===== src/rtl/wb_route_pkg.sv =====
// Shared types and register layout for the Wishbone route controller.
// Holds the FSM encoding, config/status bit positions and the readback formatter.
package wb_route_pkg;

    typedef enum logic [1:0] {
        IDLE  = 2'd0,
        LOCAL = 2'd1,
        WAIT  = 2'd2,
        DONE  = 2'd3
    } state_t;

    localparam int CFG_SEL_LSB    = 0;
    localparam int CFG_SEL_W      = 4;
    localparam int CFG_TOFLAG_BIT = 8;

    localparam logic [CFG_SEL_W-1:0] CFG_SEL_MAX = 4'd3;

    function automatic logic [31:0] cfg_readback(input logic toflag,
                                                 input logic [CFG_SEL_W-1:0] sel);
        logic [31:0] r;
        r = '0;
        r[CFG_SEL_LSB +: CFG_SEL_W] = sel;
        r[CFG_TOFLAG_BIT]           = toflag;
        return r;
    endfunction

endpackage


===== src/rtl/wb_route_timer.sv =====
// Clearable saturating up-counter; tc_o is high while the count equals TIMEOUT-1.
// Latency: count advances one per enabled cycle; no backpressure, clear dominates enable.
module wb_route_timer #(
    parameter int unsigned TIMEOUT = 255
) (
    input  logic clk_i,
    input  logic rst_i,
    input  logic clr_i,
    input  logic en_i,
    output logic tc_o
);

    localparam int CNT_W = $clog2(TIMEOUT + 1);
    localparam logic [CNT_W-1:0] TC_VAL  = CNT_W'(TIMEOUT - 1);
    localparam logic [CNT_W-1:0] MAX_VAL = CNT_W'(TIMEOUT);

    logic [CNT_W-1:0] cnt_q;
    logic [CNT_W-1:0] cnt_d;

    always_comb begin
        cnt_d = cnt_q;
        if (clr_i) begin
            cnt_d = '0;
        end else if (en_i && (cnt_q != MAX_VAL)) begin
            cnt_d = cnt_q + CNT_W'(1);
        end
    end

    always_ff @(posedge clk_i or posedge rst_i) begin
        if (rst_i) begin
            cnt_q <= '0;
        end else begin
            cnt_q <= cnt_d;
        end
    end

    assign tc_o = (cnt_q == TC_VAL);

endmodule


===== src/rtl/wb_route_ctrl.sv =====
// Wishbone front-end to bot_h_line: local config/status register, registered forwarding, ack timeout.
// Latency: local ack 1 cycle after sampling, forwarded ack 1 cycle after tile ack; one transaction in flight.
module wb_route_ctrl
    import wb_route_pkg::*;
#(
    parameter logic [31:0] CFG_ADDR  = 32'h3000_FFFC,
    parameter int unsigned TIMEOUT   = 255,
    parameter logic [31:0] TO_DATA   = 32'hDEAD_BEEF,
    parameter logic [3:0]  CFG_RESET = 4'd0
) (
    input  logic        wb_clk_i,
    input  logic        wb_rst_i,
    input  logic        wbs_stb_i,
    input  logic        wbs_cyc_i,
    input  logic        wbs_we_i,
    input  logic [3:0]  wbs_sel_i,
    input  logic [31:0] wbs_dat_i,
    input  logic [31:0] wbs_adr_i,
    output logic        wbs_ack_o,
    output logic [31:0] wbs_dat_o,
    output logic        m_stb_o,
    output logic        m_cyc_o,
    output logic        m_we_o,
    output logic [3:0]  m_sel_o,
    output logic [31:0] m_dat_o,
    output logic [31:0] m_adr_o,
    input  logic        m_ack_i,
    input  logic [31:0] m_dat_i,
    output logic [3:0]  configuration,
    output logic        timeout_flag
);

    state_t               state_q;
    logic                 ack_q;
    logic [31:0]          rdat_q;
    logic                 m_cyc_q;
    logic                 m_stb_q;
    logic                 m_we_q;
    logic [3:0]           m_sel_q;
    logic [31:0]          m_dat_q;
    logic [31:0]          m_adr_q;
    logic [CFG_SEL_W-1:0] cfg_q;
    logic                 toflag_q;

    logic req_vld;
    logic tmr_tc;
    logic cfg_wr_ok;

    assign req_vld   = wbs_cyc_i & wbs_stb_i;
    assign cfg_wr_ok = (wbs_dat_i[CFG_SEL_LSB +: CFG_SEL_W] <= CFG_SEL_MAX);

    wb_route_timer #(
        .TIMEOUT (TIMEOUT)
    ) u_timer (
        .clk_i (wb_clk_i),
        .rst_i (wb_rst_i),
        .clr_i (state_q != WAIT),
        .en_i  (state_q == WAIT),
        .tc_o  (tmr_tc)
    );

    always_ff @(posedge wb_clk_i or posedge wb_rst_i) begin
        if (wb_rst_i) begin
            state_q  <= IDLE;
            ack_q    <= 1'b0;
            rdat_q   <= '0;
            m_cyc_q  <= 1'b0;
            m_stb_q  <= 1'b0;
            m_we_q   <= 1'b0;
            m_sel_q  <= '0;
            m_dat_q  <= '0;
            m_adr_q  <= '0;
            cfg_q    <= CFG_RESET;
            toflag_q <= 1'b0;
        end else begin
            case (state_q)
                IDLE: begin
                    if (req_vld) begin
                        if (wbs_adr_i == CFG_ADDR) begin
                            // Register updates land on the same edge that raises ack.
                            ack_q  <= 1'b1;
                            rdat_q <= cfg_readback(toflag_q, cfg_q);
                            if (wbs_we_i && wbs_sel_i[0] && cfg_wr_ok) begin
                                cfg_q <= wbs_dat_i[CFG_SEL_LSB +: CFG_SEL_W];
                            end
                            if (wbs_we_i && wbs_sel_i[1] && wbs_dat_i[CFG_TOFLAG_BIT]) begin
                                toflag_q <= 1'b0;
                            end
                            state_q <= LOCAL;
                        end else begin
                            m_cyc_q <= 1'b1;
                            m_stb_q <= 1'b1;
                            m_we_q  <= wbs_we_i;
                            m_sel_q <= wbs_sel_i;
                            m_dat_q <= wbs_dat_i;
                            m_adr_q <= wbs_adr_i;
                            state_q <= WAIT;
                        end
                    end
                end
                LOCAL, DONE: begin
                    ack_q   <= 1'b0;
                    rdat_q  <= '0;
                    state_q <= IDLE;
                end
                WAIT: begin
                    if (!wbs_cyc_i || m_ack_i || tmr_tc) begin
                        m_cyc_q <= 1'b0;
                        m_stb_q <= 1'b0;
                        m_we_q  <= 1'b0;
                        m_sel_q <= '0;
                        m_dat_q <= '0;
                        m_adr_q <= '0;
                    end
                    // Upstream abort wins; otherwise a tile ack beats a same-cycle timeout.
                    if (!wbs_cyc_i) begin
                        state_q <= IDLE;
                    end else if (m_ack_i) begin
                        ack_q   <= 1'b1;
                        rdat_q  <= m_dat_i;
                        state_q <= DONE;
                    end else if (tmr_tc) begin
                        ack_q    <= 1'b1;
                        rdat_q   <= TO_DATA;
                        toflag_q <= 1'b1;
                        state_q  <= DONE;
                    end
                end
                default: state_q <= IDLE;
            endcase
        end
    end

    assign wbs_ack_o     = ack_q;
    assign wbs_dat_o     = rdat_q;
    assign m_cyc_o       = m_cyc_q;
    assign m_stb_o       = m_stb_q;
    assign m_we_o        = m_we_q;
    assign m_sel_o       = m_sel_q;
    assign m_dat_o       = m_dat_q;
    assign m_adr_o       = m_adr_q;
    assign configuration = cfg_q;
    assign timeout_flag  = toflag_q;

endmodule


===== config.mk =====
export PLATFORM = asap7
export DESIGN_NAME = wb_route_ctrl
export DESIGN_NICKNAME = d
export VERILOG_FILES = /design/src/rtl/wb_route_pkg.sv /design/src/rtl/wb_route_timer.sv /design/src/rtl/wb_route_ctrl.sv
export SDC_FILE = /design/constraint.sdc
export NUM_CORES = 1
export LEC_CHECK = 0
export ABC_AREA = 1
export BUFFER_PORTS_ARGS = -buffer_cell BUFx2_ASAP7_75t_R
export CAP_MARGIN = 20
export CORE_MARGIN = 1
export CORE_UTILIZATION = 59
export CORNER = TC
export DETAILED_ROUTE_END_ITERATION = 10
export GPL_TIMING_DRIVEN = 1
export PLACE_DENSITY = 0.88
export SYNTH_ARGS = -nofsm -noshare
export SYNTH_HDL_FRONTEND = slang
export SYNTH_SLANG_ARGS = --single-unit

===== constraint.sdc =====
# times in ps, capacitances in fF
create_clock -name wb_clk_i -period 792 [get_ports wb_clk_i]
set_input_delay 79.2 -clock wb_clk_i [delete_from_list [all_inputs] [get_ports wb_clk_i]]
set_output_delay 79.2 -clock wb_clk_i [all_outputs]
set_load 0.5 [all_outputs]

After elaboration in Yosys (flattened, before gate mapping). Index checks and enable logic that the tools add are counted.

Register bits: 118. Input port bits: 106. Word-level logic and storage cells: 92.

Add/subtract/negate cells: 1. Magnitude comparators: 1. Eq/ne operators: 17. Multiplexer cells: 44. Reduce and logical (&&, ||, !) cells: 17. Bitwise logic cells: 1.

Operator list (count): $mux W32 (10); $pmux W32 S2 (2); $pmux W32 S3 (1); $eq A32 B30 Y1 const B (1); $ne A2 B2 Y1 const B (9); $mux W8 (2); $mux W1 (15); $mux W4 (3); $reduce_and A4 Y1 (3); $mux W2 (5); $add A8 B1 Y8 const B (1); $eq A8 B8 Y1 const B (1); $ne A8 B8 Y1 const B (1); $pmux W4 S2 (1); $reduce_and A7 Y1 (1); $pmux W1 S2 (3); $pmux W2 S3 (1); $logic_and A1 B1 Y1 (5); $eq A2 B2 Y1 const B (2); $le A4 B2 Y1 const B (1); $ne A4 B4 Y1 const B (1); $reduce_bool A2 Y1 (2); $ne A3 B3 Y1 const B (1); $pmux W1 S3 (1); other kinds (7) (8).

Depth between registers and ports, before layout. Gate-level depths: netlist (run 1).

Depth after elaboration: 6. Depth in mapped cells: 10. Depth with buffers taken out: 9.

Cells and area by module. A second synthesis (run 1) with hierarchy kept.

Cell total of the unflattened synthesis: 690. Area total of the unflattened synthesis: 95.966 um^2.

By module, submodules not included: wb_route_ctrl (area each 87.334 um^2, cells an instance 628, instances 1, sequential area each 41.699 um^2); wb_route_timer (area each 8.631 um^2, cells an instance 62, instances 1, sequential area each 3.033 um^2).

Worst setup path after synthesis (run 1). Ideal clock, no wire load.

Kind: flip-flop to flip-flop. Start: register u_timer.cnt_q[5]. End: register m_adr_q[17], in the netlist m_adr_o[17]. Setup slack: 470.6 ps. Cell stages (with the launch flop): 10. Required time: 765.1 ps. Buffers on the path: 2. Data arrival time: 294.5 ps. Cells stage by stage: DFFASRHQNx1 -> NOR2x1 -> NAND2x2 -> OAI21x1 -> OAI21x1 -> NOR2x2 -> BUFx3 -> BUFx6f -> NAND3x1 -> OAI21x1.

Word-level cells in the longest chain between the ends: 4.

RTL lines: start: declaration (RTL line wb_route_timer.sv:17) `logic [CNT_W-1:0] cnt_q;`; start signal: assignment (RTL line wb_route_timer.sv:33) `cnt_q <= cnt_d;`; $eq A8 B8 Y1 (RTL line wb_route_timer.sv:37) `assign tc_o = (cnt_q == TC_VAL);`; $logic_or A1 B1 Y1 (RTL line wb_route_ctrl.sv:107) `if (!wbs_cyc_i || m_ack_i || tmr_tc) begin`; $ne A2 B2 Y1 (no line); $reduce_and A4 Y1 (no line); end signal: assignment (RTL line wb_route_ctrl.sv:96) `m_adr_q <= wbs_adr_i;`; end: declaration (RTL line wb_route_ctrl.sv:41) `logic [31:0] m_adr_q;`.

Every way passes these cells. A chain may end at the register's enable or synchronous reset.

Final worst setup path (run 1).
Start: register state_q[1]. End: register rdat_q[14], in the netlist wbs_dat_o[14].

Word-level cells in the longest chain between the ends: 3.

RTL lines: start: declaration (RTL line wb_route_ctrl.sv:33) `state_t state_q;`; start signal: assignment (RTL line wb_route_ctrl.sv:64) `state_q <= IDLE;`; start signal: assignment (RTL line wb_route_ctrl.sv:89) `state_q <= LOCAL;`; start signal: assignment (RTL line wb_route_ctrl.sv:97) `state_q <= WAIT;`; $eq A2 B2 Y1 (tied with other cells) (RTL line wb_route_ctrl.sv:76) `case (state_q)`; $ne A3 B3 Y1 (no line) (tied with other cells); $reduce_and A4 Y1 (no line) / $pmux W32 S3 (equally long branches); end signal: assignment (RTL line wb_route_ctrl.sv:82) `rdat_q <= cfg_readback(toflag_q, cfg_q);`; end signal: assignment (RTL line wb_route_ctrl.sv:120) `rdat_q <= m_dat_i;`; end: declaration (RTL line wb_route_ctrl.sv:35) `logic [31:0] rdat_q;`.

Several ways; a longest one is shown, not always the timed one.

==> results of run 1 <==
[cell usage after synthesis, drive strengths merged]
cell type,count
AND3,32
AO32,1
NAND2,34
AO21,9
BUF,46
OR3,2
AND2,80
AOI21,57
OA21,1
NAND3,72
INV,131
TIEHI,1
OR4,1
OAI21,86
NOR2,53
XOR2,2
DFFASRHQN,118
OR2,1
[flip-flops by register name, indices dropped and copies added (netlist names)]
register,flops
wbs_dat_o,32
m_dat_o,32
state_q,2
timeout_flag,1
u_timer.cnt_q,8
m_adr_o,32
wbs_ack_o,1
m_we_o,1
m_sel_o,4
configuration,4
m_stb_o,1
[cell type report]
class,instances,area share
clock buffer,28,0.0393
clock inverter,1,0.000572
inverter,131,0.0453
multi-input combinational,431,0.373
sequential,118,0.351
tap,96,0.0220
tie,118,0.0405
timing repair buffer,220,0.128
[through the flow]
stage / total power (uW) / hold slack [ps]
after global routing: 1090 / 15.1
after detailed placement: 853 / 57.0
after floorplan: 733 / 55.0
after CTS: 1050 / 17.5
after global placement: 844 / 56.7
final: 1050 / 19.4
[per-layer routing]
layer  vias up  share of wire  routed length, um
M5           0          0.051                111
M2        3903           0.32                692
M1        2777              -                  -
M3         556           0.50               1070
M7           -              0                  0
M6           0              0                  0
M4         128           0.13                283
[power breakdown]
part           switching [uW]  leakage, uW  internal [uW]
clock network            67.8      0.00732            127
registers                55.1       0.0197            274
logic                     301       0.0564            221
[worst paths after layout]
check                             start               end  cells past startpoint
hold reg to reg             m_dat_o[19]       m_dat_o[19]                      1
setup reg to reg             state_q[1]     wbs_dat_o[14]                      8
min in group asynchronous      wb_rst_i     wbs_dat_o[19]                      2
hold / removal             wbs_dat_i[0]  configuration[0]                      3
setup / recovery             state_q[1]     wbs_dat_o[14]                      8
max in group asynchronous      wb_rst_i       m_dat_o[19]                      3
[worst max-delay path, cell delays in order (launching register included)]
cell and delay [ps]:
DFFASRHQNx1_ASAP7_75t_R 60, INVx1_ASAP7_75t_R 21, NAND2x2_ASAP7_75t_R 14, NOR2x2_ASAP7_75t_R 60, OAI21x1_ASAP7_75t_R 101, NAND3x1_ASAP7_75t_R 131
BUFx3_ASAP7_75t_R 70, NOR2x1_ASAP7_75t_R 25, NOR2x1_ASAP7_75t_R 14
[cell families (layout without fill, tap and decap cells)]
kind of cell	after synthesis	count (layout)	share of synthesized area
other	1	118	0.000431
and+or+nand+nor	275	275	0.291
DFF	118	118	0.441
buffers and inverters	177	380	0.0905
AOI/OAI and AO/OA	154	154	0.174
xor gates and xnor gates	2	2	0.00316
==> results.txt, run 1 <==
----------------------------------------------------
[Status]
  Outcome ... finished, final reports clean

[Floorplan]
  Die height ... 15.1 um
  Rows ... 48
  Die Footprint ... 229 um2
  Starting Density ... 0.599
  Count of boundary I/O pins ... 215
  Core ar. ... 169 um2
  Horiz. Die Dim ... 15.1 um

[Detailed routing]
  Count of unresolved DRC violations after routing ... 0
  DRT Pass-1 Iters ... 6
  Number of antenna-violating nets in the routed design ... 0
  Initial detailed-routing violation count ... 182
  Total number of vias ... 7,364
  Per-cell routed wire length ... 1.89 um
  Final Routed Wirelength ... 2160 um
  Ratio of routed vias to standard cells ... 6.44

[STA]
  Final Hold Vio Count ... 0
  Max Clock Freq ... 1890 MHz
  Slew Limit Fails ... 0
  Slew headroom ... 0.128
  Total setup violations reported at the end of the flow ... 0
  Period utilization ... 0.669
  Actual slew at the worst max-slew pin ... 279 ps
  Final sum of negative setup slack ... 0 ps
  RSZ-0062 raised after global routing ... false
  Clock skew ... 5.11 ps
  Final worst path period need ... 530 ps
  Final worst slack ... 262 ps

[Placed design]
  Routability cong. ... 0.568
  Number of cells after detailed placement ... 1,114
  Post-place setup slack ... 244 ps
  Half-perimeter wire length of the detailed placement result ... 1590 um
  Instance area after placement ... 122 um2
  Port Buf Inserts ... 214

[Clocking]
  TritonCTS clock tree ... done
  CTS resizes ... 0
  Hold-fix buffer count after cts ... 0
  Clock insertion delay at the later pin of the skew report ... 82 ps
  Postcts setup bufs ... 0
  CTS max path bufs ... 2
  Total clock sinks ... 118
  TritonCTS Buffers ... 17
  CTS Root Buffer Type ... BUFx4_ASAP7_75t_R
  Clock-pin slew on the worst setup and hold paths ... 14 ps
  H-tree level count ... 4

[Power]
  Max IR drop VDD ... 2990 uV
  Reported leakage power ... 0.0834 uW
  Pwr/cell area ... 8210 nW/um2

[Yosys]
  Largest area contributor in the netlist ... DFFASRHQNx1_ASAP7_75t_R
  Cells after Synth ... 727
  Mapped cell area ... 102 um2
  Warnings, synthesis ... 1
  Top area cells in the synthesized netlist ... DFFASRHQNx1_ASAP7_75t_R (44%), NAND3x1_ASAP7_75t_R (11%), OAI21x1_ASAP7_75t_R (9.9%), AND2x2_ASAP7_75t_R (6.9%), AOI21x1_ASAP7_75t_R (6.5%)
  Number of distinct library cell variants in the gate-level netlist after synthesis ... 22
  Portion of synthesized cell area occupied by the leading cell type ... 0.441
  Number of flip-flops and latches in the synthesized netlist ... 118
  Share of the yosys chip area belonging to registers ... 0.441
  Synthesized area divided by synthesized cell count ... 0.140 um2

[Global routing]
  Largest net degree at the start of global routing ... 79
  Total Routing Usage GR ... 0.118
  Via count of the first global-routing pass ... 7,098
  Grt ovf ... 0
  M2 Use GR ... 0.261
  First-pass GRT wire length ... 3470 um
  M4 layer usage reported by global route ... 0.0442
  Global routing M3 resource utilization ... 0.232
  Busiest layer in global routing ... M2

[Hold path]
  Path category of the worst min-delay check ... in -> reg

[Layout]
  Fraction of final layout cells with drive strength greater than 1 ... 0.324
  Commonest cells after routing, fill and taps aside ... BUFx2_ASAP7_75t_R (218), INVx1_ASAP7_75t_R (129), DFFASRHQNx1_ASAP7_75t_R (118), TIEHIx1_ASAP7_75t_R (118), OAI21x1_ASAP7_75t_R (86)
  Sequential Area ... 44.7 um2
  Final standard cell count with taps included and fillers excluded ... 1,143
  Area taken by multi-input logic gates ... 47.6 um2
  Post-route core utilization ... 0.752
  Post-synthesis to final-layout area growth ... 25.5%
  Filler cell count ... 858
  Most common cell after layout, fill and taps aside ... BUFx2_ASAP7_75t_R
  Diode insertion count for antenna repair ... 0
  Final Cell Area ... 127 um2
  Nets ... 1,143

[Worst setup path]
  Worst setup SP type ... register
  Slack of the worst reg-to-reg path ... 262 ps
  Data arrival time of the worst path ... 591 ps
  Critical Path End Type ... register
  Required time at the worst-slack endpoint ... 853 ps
  Worst-path maximum fanout ... 22
  Crit Path Class ... reg -> reg

[Flow run]
  Number of maximum-capacitance violations ... 0

----------------------------------------------------
Note: power is estimated with default switching activity, not from simulation.
==> run 2: changes to the inputs <==
- CORE_UTILIZATION: 59 -> 54
- PLACE_DENSITY: 0.88 -> 0.82
- clock period: 792 -> 512 ps (I/O delays scaled with it)
==> run 2 against run 1 <==
  * Cell count rose by 1.6%
  * Worst hold slack got worse by 15 ps
  * Cell area rose by 0.84%
  * Critical endpoint is now m_dat_o[27]
  * Wire length fell by 0.51%
  * Clock skew rose by 1.6 ps
  * Global-route usage fell by 0.90 points
  * Highest routed layer unchanged
  * The run now ends with slew limit unresolved
  * Die area rose by 8.0%
  * Non-clock buffer count rose by 11
  * First-iteration DRC count rose by 29%
  * Sequential power rose by 54%
  * Clock-buffer cell count fell by 9
  * Utilization fell by 5.6 points
==> results.txt, run 2 (same netlist as run 1, synthesis figures left out) <==
----------------------------------------------------
[Power]
  Max IR drop VDD ... 5010 uV (+68%)
  Tot Pwr ... 1620 uW (+55%)
  Power share of the clock group ... 0.181 (-0.005)
  Reported leakage power ... 0.0845 uW (+1.4%)
  Fraction of power consumed by combinational cells ... 0.506 (+0.007)
  Pwr/cell area ... 12,600 nW/um2 (+53%)
  Int Power ... 940 uW (+51%)
  Switching share of power ... 0.419 (+0.0131)
  Switching power ... 677 uW (+60%)
  Power share of the sequential group ... 0.313 (about the same)

[Clocking]
  Clock insertion delay at the later pin of the skew report ... 84 ps (+2 ps)
  TritonCTS clock tree ... done
  H-tree level count ... 4 (unchanged)
  TritonCTS Buffers ... 17 (unchanged)
  CTS Root Buffer Type ... BUFx4_ASAP7_75t_R
  CTS max path bufs ... 2 (unchanged)
  Postcts setup bufs ... 0 (unchanged)
  Hold-fix buffer count after cts ... 2 (+2)
  Total clock sinks ... 118 (unchanged)
  CTS resizes ... 0 (unchanged)
  Clock-pin slew on the worst setup and hold paths ... 15 ps (about the same)

[Global routing]
  Total Routing Usage GR ... 0.109 (-0.00903)
  Via count of the first global-routing pass ... 7,068 (-0.42%)
  Largest net degree at the start of global routing ... 73 (-7.6%)
  Grt ovf ... 0 (unchanged)
  First-pass GRT wire length ... 3460 um (-0.43%)

[STA]
  Slew headroom ... -0.0650 (-0.193)
  Final sum of negative setup slack ... 0 ps (unchanged)
  Final worst path period need ... 437 ps (-93.3 ps)
  Clock skew ... 6.66 ps (+1.55 ps)
  RSZ-0062 raised after global routing ... false
  Actual slew at the worst max-slew pin ... 341 ps (+61.8 ps)
  Period utilization ... 0.853 (+0.184)
  Worst hold margin ... 4.47 ps (-14.9 ps)
  Max Clock Freq ... 2290 MHz (+21%)
  Total setup violations reported at the end of the flow ... 0 (unchanged)
  Final Hold Vio Count ... 0 (unchanged)
  Slew Limit Fails ... 30 (+30)

[Worst setup path]
  Worst-path maximum fanout ... 69 (+210%)
  Cells on worst reg2reg path ... 9 (+1)
  Slack of the worst reg-to-reg path ... 75 ps (-187 ps)
  Data arrival time of the worst path ... 511 ps (-80 ps)
  Crit Path Class ... reg -> reg
  Required time at the worst-slack endpoint ... 586 ps (-267 ps)
  Worst setup SP type ... register
  Critical Path End Type ... register

[Hold path]
  Cell depth of the worst hold path ... 4 (+1)
  Path category of the worst min-delay check ... in -> reg

[Floorplan]
  Die height ... 15.7 um (+3.9%)
  Starting Density ... 0.550 (-0.0490)
  Core ar. ... 184 um2 (+8.9%)
  Rows ... 50 (+4.2%)
  Count of boundary I/O pins ... 215 (unchanged)
  Horiz. Die Dim ... 15.7 um (+3.9%)
  Die Footprint ... 247 um2 (+8.0%)

[Detailed routing]
  Ratio of routed vias to standard cells ... 6.39 (-0.77%)
  Initial detailed-routing violation count ... 234 (+29%)
  Total number of vias ... 7,422 (+0.79%)
  DRT Pass-1 Iters ... 4 (-2)
  Number of antenna-violating nets in the routed design ... 0 (unchanged)
  Count of unresolved DRC violations after routing ... 0 (unchanged)
  Routed length on M4 ... 251 um (-11%)
  M3 routed WL ... 1020 um (-4.5%)
  Wl on M2 ... 734 um (+6.1%)
  Final Routed Wirelength ... 2150 um (-0.51%)
  Per-cell routed wire length ... 1.85 um (-2.1%)

[Layout]
  Post-synthesis to final-layout area growth ... 26.5%
  Nets ... 1,154 (+0.96%)
  Fraction of final layout cells with drive strength greater than 1 ... 0.332 (+0.00798)
  Diode insertion count for antenna repair ... 0 (unchanged)
  Filler cell count ... 1,006 (+17%)
  Commonest cells after routing, fill and taps aside ... BUFx2_ASAP7_75t_R (218), INVx1_ASAP7_75t_R (130), DFFASRHQNx1_ASAP7_75t_R (118), TIEHIx1_ASAP7_75t_R (118), OAI21x1_ASAP7_75t_R (86)
  Most common cell after layout, fill and taps aside ... BUFx2_ASAP7_75t_R

[Placed design]
  Half-perimeter wire length of the detailed placement result ... 1600 um (+0.99%)
  Routability cong. ... 0.562 (-1.1%)
  Port Buf Inserts ... 214 (unchanged)

[Status]
  Violations in the final reports ... slew limit
  Outcome ... finished, violations left

[Flow run]
  Number of maximum-capacitance violations ... 0 (unchanged)

----------------------------------------------------
## run 2: power groups by stage
stage               registers [uW]  clock network, uW  logic, uW
CTS                            507                294        819
detailed placement             512                  0        817
global route                   513                305        863
global placement               510                  0        807
floorplan                      501                  0        633
finish                         507                293        818
## run 2: final cells by class
| class | instances | area [um2] | share of cell area |
|---|---|---|---|
| multi-input cells | 431 | 47.6 | 0.370 |
| flip-flops and latches | 118 | 44.7 | 0.348 |
| well taps | 100 | 2.92 | 0.0227 |
| tie cells | 118 | 5.16 | 0.0402 |
| repair buffers | 231 | 17.4 | 0.135 |
| clock inverters | 13 | 1.18 | 0.00919 |
| clock buffers | 19 | 3.78 | 0.0294 |
| inverters | 131 | 5.76 | 0.0448 |
## run 2: layer usage
| metal | vias up | track usage | share of wire |
|---|---|---|---|
| M5 | 0 | 0.0428 | 0.065 |
| M1 | 2802 | - | - |
| M7 | - | 0 | 0 |
| M4 | 139 | 0.0393 | 0.12 |
| M6 | 0 | 0 | 0 |
| M2 | 3956 | 0.247 | 0.34 |
| M3 | 525 | 0.207 | 0.48 |
## run 2: worst paths after layout
kind,start,end
min in group asynchronous,wb_rst_i,wbs_dat_o[21]
hold reg to reg,m_adr_o[21],m_adr_o[21]
hold / removal,m_dat_i[22],wbs_dat_o[22]
setup / recovery,state_q[1],m_dat_o[27]
max in group asynchronous,wb_rst_i,configuration[3]
setup reg to reg,state_q[1],m_dat_o[27]
## run 2: critical path, cell delays in order (launching register included)
cell	delay, ps
DFFASRHQNx1_ASAP7_75t_R	60
INVx1_ASAP7_75t_R	20
NAND2x2_ASAP7_75t_R	37
NOR2x2_ASAP7_75t_R	22
OAI21x1_ASAP7_75t_R	17
OAI21x1_ASAP7_75t_R	29
NOR2x2_ASAP7_75t_R	18
BUFx6f_ASAP7_75t_R	35
NAND3x1_ASAP7_75t_R	72
OAI21x1_ASAP7_75t_R	20
## run 2: stage by stage
stage	util	setup slack, ps	area, um2	cells
floorplan	-	145	107	844
detailed placement	0.668	138	123	1125
global route	0.697	93.3	128	1161
finish	0.697	75.1	128	1161
global placement	0.668	144	123	1125
CTS	0.696	139	128	1159
==> run 3: changes to the inputs <==
--- a/config.mk
+++ b/config.mk
@@ -11,3 +11,3 @@
 export CORE_MARGIN = 1
-export CORE_UTILIZATION = 54
+export CORE_UTILIZATION = 59
 export CORNER = TC
@@ -15,3 +15,3 @@
 export GPL_TIMING_DRIVEN = 1
-export PLACE_DENSITY = 0.82
+export PLACE_DENSITY = 0.88
 export SYNTH_ARGS = -nofsm -noshare
==> constraint.sdc (replaced) <==
# times in ps, capacitances in fF
create_clock -name wb_clk_i -period 560 [get_ports wb_clk_i]
set_input_delay 112 -clock wb_clk_i [delete_from_list [all_inputs] [get_ports wb_clk_i]]
set_output_delay 112 -clock wb_clk_i [all_outputs]
set_load 0.5 [all_outputs]
==> run 3 against run 2 <==
  * The flow now finishes without violations
  * Utilization grew 6.4 points
  * Critical path depth is the same
  * Clock-buffer cell count rose by 5
  * Highest routed layer unchanged
==> results.txt, run 3 (same netlist as run 1, synthesis figures left out) <==
----------------------------------------------------
[Layout]
  Sequential Area ... 44.7 um2 (unchanged)
  Diode insertion count for antenna repair ... 0 (unchanged)
  Post-synthesis to final-layout area growth ... 26.9%
  Commonest cells after routing, fill and taps aside ... BUFx2_ASAP7_75t_R (214), INVx1_ASAP7_75t_R (129), DFFASRHQNx1_ASAP7_75t_R (118), TIEHIx1_ASAP7_75t_R (118), OAI21x1_ASAP7_75t_R (86)
  Nets ... 1,150 (-0.35%)
  Most common cell after layout, fill and taps aside ... BUFx2_ASAP7_75t_R
  Filler cell count ... 839 (-17%)
  Final Cell Area ... 129 um2 (+0.31%)
  Fraction of final layout cells with drive strength greater than 1 ... 0.330 (-0.00158)
  Area taken by multi-input logic gates ... 47.6 um2 (unchanged)

[Detailed routing]
  Per-cell routed wire length ... 1.84 um (-0.34%)
  Number of antenna-violating nets in the routed design ... 0 (unchanged)
  M3 routed WL ... 1060 um (+3.6%)
  Wl on M2 ... 678 um (-7.6%)
  Routed length on M4 ... 278 um (+11%)
  Ratio of routed vias to standard cells ... 6.37 (-0.28%)
  Count of unresolved DRC violations after routing ... 0 (unchanged)
  Final Routed Wirelength ... 2120 um (-1.0%)
  Total number of vias ... 7,350 (-0.97%)
  DRT Pass-1 Iters ... 4 (unchanged)
  Initial detailed-routing violation count ... 178 (-24%)

[STA]
  Clock skew ... 4.47 ps (-2.19 ps)
  Final worst path period need ... 432 ps (-4.52 ps)
  Final sum of negative setup slack ... 0 ps (unchanged)
  Period utilization ... 0.772 (-0.0812)
  Slew Limit Fails ... 0 (-100%)
  Final Hold Vio Count ... 0 (unchanged)
  Actual slew at the worst max-slew pin ... 307 ps (-33.8 ps)
  Total setup violations reported at the end of the flow ... 0 (unchanged)
  RSZ-0062 raised after global routing ... false
  Slew headroom ... 0.0404 (+0.105)
  Max Clock Freq ... 2310 MHz (+1.0%)

[Placed design]
  Instance area after placement ... 123 um2 (-0.15%)
  Routability cong. ... 0.579 (+3.2%)
  Half-perimeter wire length of the detailed placement result ... 1580 um (-1.5%)
  Port Buf Inserts ... 214 (unchanged)

[Clocking]
  H-tree level count ... 4 (unchanged)
  Postcts setup bufs ... 0 (unchanged)
  Clock-pin slew on the worst setup and hold paths ... 14 ps (about the same)
  Hold-fix buffer count after cts ... 0 (-2)
  TritonCTS clock tree ... done
  Clock insertion delay at the later pin of the skew report ... 82 ps (-2 ps)
  CTS max path bufs ... 2 (unchanged)
  CTS resizes ... 0 (unchanged)
  CTS Root Buffer Type ... BUFx4_ASAP7_75t_R
  TritonCTS Buffers ... 17 (unchanged)
  Total clock sinks ... 118 (unchanged)

[Worst setup path]
  Critical Path End Type ... register
  Critical R2R Launch ... state_q[1]
  Required time at the worst-slack endpoint ... 631 ps (+45 ps)
  Top cell by count, worst path ... OAI21x1_ASAP7_75t_R
  Ordered cell list for the critical path ... INVx1 > NAND2x2 > NOR2x2 > OAI21x1 > OAI21x1 > NOR2x2 > BUFx6f > NAND3x1 > OAI21x1
  Worst-path maximum fanout ... 69 (unchanged)
  Largest stage delay, worst path ... 67 ps (-5 ps)
  Critical path startpoint ... state_q[1]
  Worst setup SP type ... register
  Highest-delay cell along the critical path ... NAND3x1_ASAP7_75t_R
  Data arrival time of the worst path ... 504 ps (-7 ps)
  Crit Path Class ... reg -> reg

[Global routing]
  First-pass GRT wire length ... 3430 um (-0.75%)
  Grt ovf ... 0 (unchanged)
  Total Routing Usage GR ... 0.116 (+0.00734)
  Largest net degree at the start of global routing ... 79 (+8.2%)
  Via count of the first global-routing pass ... 7,063 (-0.071%)

[Status]
  Outcome ... finished, final reports clean

[Power]
  Tot Pwr ... 1500 uW (-7.5%)
  Pwr/cell area ... 11,600 nW/um2 (-7.8%)
  Reported leakage power ... 0.0856 uW (+1.2%)
  Max IR drop VDD ... 4330 uV (-14%)

[Floorplan]
  Rows ... 48 (-4.0%)
  Die height ... 15.1 um (-3.8%)
  Horiz. Die Dim ... 15.1 um (-3.8%)
  Die Footprint ... 229 um2 (-7.4%)
  Starting Density ... 0.599 (+0.0490)
  Core ar. ... 169 um2 (-8.2%)
  Count of boundary I/O pins ... 215 (unchanged)

[Hold path]
  Path category of the worst min-delay check ... in -> async

[Flow run]
  Number of maximum-capacitance violations ... 0 (unchanged)

----------------------------------------------------
run 3: cell types whose count changed in the layout (fill, tap and decap cells not counted), moves of 2 or more:
cell / previous run / this run
INVx4_ASAP7_75t_R: 2 / 5
INVx5_ASAP7_75t_R: 4 / 2
INVx6_ASAP7_75t_R: 2 / 0
BUFx8_ASAP7_75t_R: 0 / 4
INVx3_ASAP7_75t_R: 6 / 2
BUFx2_ASAP7_75t_R: 218 / 214
run 3: metrics by stage:
stage               cells   util  hold slack [ps]  setup slack (ps)
finish               1153  0.761             52.1               128
global route         1153  0.761             48.4               123
CTS                  1152  0.758             50.8               179
detailed placement   1120  0.726             57.0               154
global placement     1120  0.726             56.7               158
floorplan             844      -             55.0               132
run 3: worst max-delay path: cells and delay by family (launching register included):
family,cells,cell delay [ps]
simple gates,4,149
compound gates,3,67
flops,1,59
buf+inv,2,58
run 3: final cells by class:
type | count | share of cell area
Clock inverter | 8 | 0.00554
Multi-Input combinational cell | 431 | 0.369
Sequential cell | 118 | 0.347
Tap cell | 96 | 0.0217
Tie cell | 118 | 0.0401
Inverter | 131 | 0.0448
Timing Repair Buffer | 227 | 0.135
Clock buffer | 24 | 0.0363
run 3: metal layers:
layer | GRT usage | part of all wire | up-vias
M1 | - | - | 2794
M2 | 0.255 | 0.32 | 3889
M3 | 0.228 | 0.50 | 530
M4 | 0.0494 | 0.13 | 137
M5 | 0.0390 | 0.051 | 0
M6 | 0 | 0 | 0
M7 | 0 | 0 | -
run 3: final timing paths:
check / depth (start not counted) / end / slack (ps)
worst max-delay path: 9 / m_dat_o[29] / 128
worst min-delay path: 2 / wbs_dat_o[18] / 52
worst max register to register: 9 / m_dat_o[29] / 128
worst min register to register: 1 / m_adr_o[8] / 56
max in group asynchronous: 3 / m_adr_o[17] / 407
min in group wb_clk_i: 3 / configuration[1] / 53
run 3: report_power, final:
part / internal (uW) / switching [uW]
sequential: 387 / 76.8
clock: 177 / 108
combinational: 319 / 427
